==> src/rtl/matmul_par.sv <==
// matmul_par: computes C = A*B one C element at a time over a single shared
// memory port. Each element streams A[i][k] / B[k][j] read pairs, multiplies
// the low PREC bits of each word and accumulates, then writes C[i][j].
// Optional build macro MATMUL_PAR_ACC_EN enables accumulate mode (C = C + A*B),
// which reads the old C element before writing it back.
module matmul_par #(
  parameter int MEM_AW   = 16,
  parameter int MEM_DW   = 32,
  parameter int DIM_BITS = 16,
  parameter int PREC     = 16
) (
  input  logic                clk,
  input  logic                rst_n,
  input  logic                sm_ena,
  input  logic                go,
  input  logic                acc_mode,
  output logic                busy,
  output logic                done,
  input  logic [MEM_AW-1:0]   aBASE,
  input  logic [MEM_AW-1:0]   bBASE,
  input  logic [MEM_AW-1:0]   cBASE,
  input  logic [DIM_BITS-1:0] aSTRIDE,
  input  logic [DIM_BITS-1:0] bSTRIDE,
  input  logic [DIM_BITS-1:0] cSTRIDE,
  input  logic [DIM_BITS-1:0] aROWS,
  input  logic [DIM_BITS-1:0] aCOLS,
  input  logic [DIM_BITS-1:0] bCOLS,
  output logic                mem_req,
  output logic                mem_write,
  output logic [MEM_AW-1:0]   mem_addr,
  output logic [MEM_DW-1:0]   mem_wdata,
  input  logic                mem_rdata_vld,
  input  logic [MEM_DW-1:0]   mem_rdata
);

  typedef enum logic [3:0] {
    S_IDLE, S_ISSUE_A, S_ISSUE_B, S_DRAIN, S_RD_C, S_WAIT_C, S_WR_C, S_NEXT, S_DONE
  } state_t;

  localparam logic [MEM_AW-1:0]   ADDR_ONE = MEM_AW'(1);
  localparam logic [DIM_BITS-1:0] DIM_ONE  = DIM_BITS'(1);

  state_t state, state_nxt;

  // Latched operation parameters
  logic [DIM_BITS-1:0] a_stride_r, b_stride_r, c_stride_r;
  logic [DIM_BITS-1:0] rows_r, cols_r, ncols_r;
  logic [MEM_AW-1:0]   b_base_r;

  // Loop counters and incremental address pointers
  logic [DIM_BITS-1:0] i_cnt, j_cnt, k_cnt;
  logic [MEM_AW-1:0]   a_row, a_ptr, b_col, b_ptr, c_row, c_ptr;

  // Read-return datapath
  logic [PREC-1:0]     a_word;
  logic [MEM_DW-1:0]   acc;
  logic [DIM_BITS:0]   ret_cnt;
  logic [DIM_BITS:0]   ret_total;
  logic [DIM_BITS:0]   pend;
  logic [MEM_DW-1:0]   wr_data;

  logic dims_zero, last_i, last_j, last_k;
  logic issue_rd, take, elem_start, acc_en;

  // Wrapping address step by a stride (modulo 2^MEM_AW).
  function automatic logic [MEM_AW-1:0] addr_add(input logic [MEM_AW-1:0] base,
                                                 input logic [DIM_BITS-1:0] step);
    return base + MEM_AW'(step);
  endfunction

  // Unsigned multiply-accumulate, wrapping modulo 2^MEM_DW.
  function automatic logic [MEM_DW-1:0] mac(input logic [MEM_DW-1:0] acc_in,
                                            input logic [PREC-1:0]   x,
                                            input logic [PREC-1:0]   y);
    logic [2*PREC-1:0] prod;
    prod = {{PREC{1'b0}}, x} * {{PREC{1'b0}}, y};
    return acc_in + MEM_DW'(prod);
  endfunction

  assign dims_zero = (aROWS == '0) || (aCOLS == '0) || (bCOLS == '0);
  assign last_i    = (i_cnt == rows_r - DIM_ONE);
  assign last_j    = (j_cnt == ncols_r - DIM_ONE);
  assign last_k    = (k_cnt == cols_r - DIM_ONE);
  assign ret_total = {cols_r, 1'b0};
  assign issue_rd  = mem_req && !mem_write;
  // Returns are only accepted against reads this run actually issued, so
  // data still in flight from before a reset is dropped.
  assign take       = mem_rdata_vld && (pend != '0);
  assign elem_start = sm_ena && (((state == S_IDLE) && go) || (state == S_NEXT));
  assign busy       = (state != S_IDLE);
  assign done       = (state == S_DONE);

`ifdef MATMUL_PAR_ACC_EN
  logic              acc_en_r;
  logic [MEM_DW-1:0] c_word;
  logic              c_got;
  assign acc_en  = acc_en_r;
  assign wr_data = acc_en_r ? (acc + c_word) : acc;
`else
  logic unused_inputs;
  assign acc_en        = 1'b0;
  assign wr_data       = acc;
  assign unused_inputs = ^{acc_mode, mem_rdata[MEM_DW-1:PREC]};
`endif

  // State register
  always_ff @(posedge clk or negedge rst_n) begin
    if (!rst_n) state <= S_IDLE;
    else        state <= state_nxt;
  end

  // Next-state and memory-port decode; nothing moves and no access is issued while sm_ena=0
  always_comb begin
    state_nxt = state;
    mem_req   = 1'b0;
    mem_write = 1'b0;
    mem_addr  = '0;
    mem_wdata = '0;
    if (sm_ena) begin
      case (state)
        S_IDLE:    if (go) state_nxt = dims_zero ? S_DONE : S_ISSUE_A;
        S_ISSUE_A: begin
          mem_req   = 1'b1;
          mem_addr  = a_ptr;
          state_nxt = S_ISSUE_B;
        end
        S_ISSUE_B: begin
          mem_req   = 1'b1;
          mem_addr  = b_ptr;
          state_nxt = last_k ? S_DRAIN : S_ISSUE_A;
        end
        S_DRAIN:   if (ret_cnt == ret_total) state_nxt = acc_en ? S_RD_C : S_WR_C;
`ifdef MATMUL_PAR_ACC_EN
        S_RD_C: begin
          mem_req   = 1'b1;
          mem_addr  = c_ptr;
          state_nxt = S_WAIT_C;
        end
        S_WAIT_C:  if (c_got) state_nxt = S_WR_C;
`endif
        S_WR_C: begin
          mem_req   = 1'b1;
          mem_write = 1'b1;
          mem_addr  = c_ptr;
          mem_wdata = wr_data;
          state_nxt = S_NEXT;
        end
        S_NEXT:    state_nxt = (last_i && last_j) ? S_DONE : S_ISSUE_A;
        S_DONE:    state_nxt = S_IDLE;
        default:   state_nxt = S_IDLE;
      endcase
    end
  end

  // Configuration latch, loop counters and incremental address generation
  always_ff @(posedge clk or negedge rst_n) begin
    if (!rst_n) begin
      a_stride_r <= '0; b_stride_r <= '0; c_stride_r <= '0;
      rows_r     <= '0; cols_r     <= '0; ncols_r    <= '0;
      b_base_r   <= '0;
      i_cnt      <= '0; j_cnt      <= '0; k_cnt      <= '0;
      a_row      <= '0; a_ptr      <= '0; b_col      <= '0;
      b_ptr      <= '0; c_row      <= '0; c_ptr      <= '0;
`ifdef MATMUL_PAR_ACC_EN
      acc_en_r   <= 1'b0;
`endif
    end else if (sm_ena) begin
      case (state)
        S_IDLE: if (go) begin
          a_stride_r <= aSTRIDE; b_stride_r <= bSTRIDE; c_stride_r <= cSTRIDE;
          rows_r     <= aROWS;   cols_r     <= aCOLS;   ncols_r    <= bCOLS;
          b_base_r   <= bBASE;
          i_cnt      <= '0; j_cnt <= '0; k_cnt <= '0;
          a_row      <= aBASE; a_ptr <= aBASE;
          b_col      <= bBASE; b_ptr <= bBASE;
          c_row      <= cBASE; c_ptr <= cBASE;
`ifdef MATMUL_PAR_ACC_EN
          acc_en_r   <= acc_mode;
`endif
        end
        S_ISSUE_A: a_ptr <= a_ptr + ADDR_ONE;
        S_ISSUE_B: begin
          b_ptr <= addr_add(b_ptr, b_stride_r);
          k_cnt <= last_k ? '0 : k_cnt + DIM_ONE;
        end
        S_NEXT: begin
          if (last_j) begin
            j_cnt <= '0;
            i_cnt <= i_cnt + DIM_ONE;
            a_row <= addr_add(a_row, a_stride_r);
            a_ptr <= addr_add(a_row, a_stride_r);
            b_col <= b_base_r;
            b_ptr <= b_base_r;
            c_row <= addr_add(c_row, c_stride_r);
            c_ptr <= addr_add(c_row, c_stride_r);
          end else begin
            j_cnt <= j_cnt + DIM_ONE;
            a_ptr <= a_row;
            b_col <= b_col + ADDR_ONE;
            b_ptr <= b_col + ADDR_ONE;
            c_ptr <= c_ptr + ADDR_ONE;
          end
        end
        default: ;
      endcase
    end
  end

  // Read-return capture: pairs A then B into the accumulator; runs regardless of sm_ena
  always_ff @(posedge clk or negedge rst_n) begin
    if (!rst_n) begin
      a_word  <= '0;
      acc     <= '0;
      ret_cnt <= '0;
      pend    <= '0;
`ifdef MATMUL_PAR_ACC_EN
      c_word  <= '0;
      c_got   <= 1'b0;
`endif
    end else begin
      if (issue_rd && !take)      pend <= pend + 1'b1;
      else if (!issue_rd && take) pend <= pend - 1'b1;
      if (take) begin
        if (ret_cnt != ret_total) begin
          if (!ret_cnt[0]) a_word <= mem_rdata[PREC-1:0];
          else             acc    <= mac(acc, a_word, mem_rdata[PREC-1:0]);
          ret_cnt <= ret_cnt + 1'b1;
        end
`ifdef MATMUL_PAR_ACC_EN
        else begin
          c_word <= mem_rdata;
          c_got  <= 1'b1;
        end
`endif
      end
      if (elem_start) begin
        acc     <= '0;
        ret_cnt <= '0;
`ifdef MATMUL_PAR_ACC_EN
        c_got   <= 1'b0;
`endif
      end
    end
  end

endmodule

==> config.mk <==
export PLATFORM = ihp-sg13g2
export DESIGN_NAME = matmul_par
export DESIGN_NICKNAME = d
export VERILOG_FILES = /design/src/rtl/matmul_par.sv
export SDC_FILE = /design/constraint.sdc
export NUM_CORES = 2
export LEC_CHECK = 0
export BUFFER_PORTS_ARGS = -buffer_cell sg13g2_buf_2
export CORE_UTILIZATION = 28
export DETAILED_ROUTE_END_ITERATION = 16
export GPL_ROUTABILITY_DRIVEN = 0
export HOLD_SLACK_MARGIN = 0.03
export SYNTH_ARGS = -nofsm -noshare
export SYNTH_HDL_FRONTEND = slang
export SYNTH_SLANG_ARGS = --single-unit
==> constraint.sdc <==
create_clock -name clk -period 6.5 [get_ports clk]
set_input_delay 0.325 -clock clk [delete_from_list [all_inputs] [get_ports clk]]
set_output_delay 0.325 -clock clk [all_outputs]
set_load 0.02 [all_outputs]
==> reports/metrics.cfg <==
[critical_path]
path_max_fanout = 8
cp-end-kind = register
cp_data_required_time_ns = 6.66
cp-startpoint = a_word[2]$_DFFE_PN0P_
cpPeakStageDelay_ns = 0.23
cp_slowest_cell = dfrbpq_1
critPathArrivalTime_ns = 5.35
timing.rr.start = a_word[2]$_DFFE_PN0P_
cp-start-kind = register
critPathMostFrequentCell = xnor2_1
path_class = register to register

[synthesis]
yosys_warnings = 1
synth_comb_area_leader = simple AND/OR/NAND/NOR gates
synth_compound_area_frac = 0.1591
avgSynthCellArea_sq_um = 13.07
yosys.area_share.simple = 0.2424
syn_inst = 4709
synth_seq_cells = 342
synthMuxAreaShare = 0.05102
synthXorXnorAreaFrac = 0.1687
synth_top_flop_cell = dfrbpq_1
synth_nets = 4891
seq_area_frac_synth = 0.2723
synth_area_sq_um = 61530
yosys.cell_types.count = 38

[clock_tree]
clk_pin_slew_ns = 0.03
cts_tree = built
root_buffer = buf_16
cts_resized = 0
cts_buffers = 52
max-clock-path-buffers = 3
worstSkewPairLatency_ns = 0.30
cts_sinks = 342
cts_setup_buffers = 0
cts-hold-fix-buffers = 0
htreeDepth = 3

[die]
dieHeight_um = 503.8
tap_cells = 0
io_pins = 234
die-width_um = 503.8
initial_utilization = 0.2825
fp-row-count = 123
core_area_sq_um = 217800
die-area_sq_um = 253800

[grt]
grt_pass1_wl_mm = 201.9
track_usage = 0.06583
grt_antenna_before_repair = 0
grt_max_degree = 9
grt_overflow = 0
grt_pass1_vias = 29768

[detailed_routing]
ant_nets = 0
wirelength_mm = 132.8
post_drt_wl_per_cell_um = 27.98
drt_first_pass_iters = 5
viasPerCell = 6.362
drc = 0
via_count = 30209
drtIter0Drc = 1592

[timing]
setup_viol = 0
finalHoldViolations = 0
skew_ns = 0.02000
fin_setup_tns_ns = 0
drv_slew = 0
fanout_violations = 0
rsz0062_at_grt = no
tightest_slew_ns = 0.6709
finalCritPeriodShare = 0.7977
fmax_ghz = 0.1929
finalCriticalPeriod_ns = 5.185
timing.max_slew.rel_slack = 0.7324

[layout]
final_layout_size_suffix_gt1_frac = 0.06613
multi_input_area_sq_um = 38220
register_area_sq_um = 16750
area_growth_pct = 1.840
layout_common_cells = 610 x nand2_1, 509 x xnor2_1, 419 x o21ai_1
diodes = 0
fillers = 14797
final_net_count = 4925
final_common_cell = nand2_1

[place]
dpl.hpwl_mm = 110.0
io_buffers = 216

[flow_run]
drv_cap = 0

[min_path]
holdCritStartpoint = aCOLS[0]
min_path_type = input port to register

[run_status]
status = complete, no violations

cells in the mapped netlist (2+ instances only):
library cell	count	area (sq um)
or3_1	18	228.6
mux2_1	173	3139
nor2b_1	64	580.6
a21oi_1	325	2948
buf_1	427	3099
and3_1	28	355.6
and2_1	148	1343
nor2_2	3	32.66
nand3_1	96	870.9
or2_1	81	734.8
dfrbpq_1	342	16750
o21ai_1	419	3801
buf_16	15	680.4
a21o_1	100	1270
nor3_2	2	32.66
buf_2	31	281.2
and3_2	2	25.40
inv_1	155	843.7
buf_8	57	1344
a221oi_1	28	406.4
a22oi_1	112	1215
xnor2_1	509	7388
nand3b_1	24	304.8
buf_4	21	304.8
nand2_2	22	239.5
nand2b_1	73	662.3
nand2_1	610	4427
and4_1	5	72.58
xor2_1	206	2990
nor4_1	26	283.0
or4_1	6	87.09
a21oi_2	9	130.6
nor2_1	389	2823
nor3_1	102	925.3
nand4_1	78	849.1
final cells by class:
class,instances,share of cell area
Timing Repair Buffer,531,0.06776
Sequential cell,342,0.2674
Clock inverter,2,0.0001737
Multi-Input combinational cell,3661,0.6099
Inverter,155,0.01346
Clock buffer,57,0.04126
per-layer routing:
| metal | track usage | vias to the layer above | wire length [um] |
|---|---|---|---|
| Metal4 | 0.001923 | 2 | 4950 |
| Metal1 | - | 15779 | - |
| Metal3 | 0.1134 | 683 | 62170 |
| Metal5 | 0 | - | 16 |
| Metal2 | 0.1509 | 13745 | 65700 |
worst max-delay path, delay by kind of cell, from the launching register on:
family / cells / cell delay, ns
xor+xnor: 7 / 1.03
buf+inv: 5 / 0.89
flops: 1 / 0.23
simple gates: 8 / 1.13
compound gates: 13 / 1.78
metrics by stage:
stage | utilization | cells | hold slack, ns | worst slack [ns] | cell area (sq um)
after floorplan | - | 4709 | 0.2567 | 2.560 | 61530
after global placement | 0.2757 | 4689 | 0.2774 | 1.182 | 60060
after detailed placement | 0.2757 | 4689 | 0.2784 | 1.040 | 60060
after CTS | 0.2877 | 4748 | 0.1470 | 1.262 | 62660
after global routing | 0.2877 | 4748 | 0.1265 | 0.7187 | 62660
final | 0.2877 | 4748 | 0.2251 | 1.315 | 62660
state kept, by name, indices dropped and copies added, names as in the netlist, 16 cells and up:
signal and cells:
ret_cnt 17, cols_r 16, k_cnt 16, b_stride_r 16, a_ptr 16, j_cnt 16
c_row 16, a_row 16, b_ptr 16, i_cnt 16, acc 32, rows_r 16
a_word 16, b_base_r 16, b_col 16, c_stride_r 16, ncols_r 16, a_stride_r 16
pend 17, c_ptr 16
cell families after synthesis:
kind of cell	Yosys count
AO/OA/AOI/OAI	994
XOR/XNOR	715
buffers and inverters	706
flip-flops	342
multiplexers	173
AND/OR/NAND/NOR	1779
worst paths after layout:
check                      cells past startpoint                          to  slack (ns)
max in group asynchronous                      8  c_stride_r[15]$_DFFE_PN0P_        4.43
max reg2reg                                   33         acc[31]$_DFFE_PN0P_        1.31
min in group asynchronous                      1   b_stride_r[9]$_DFFE_PN0P_        0.24
max                                           33         acc[31]$_DFFE_PN0P_        1.31
min reg2reg                                    1        pend[16]$_DFFE_PN0P_        0.28
min                                            2       cols_r[0]$_DFFE_PN0P_        0.23
Power is left out: the tool's default activity adds up to more than one toggle a clock period on the data nets, which glitch-free logic cannot reach.
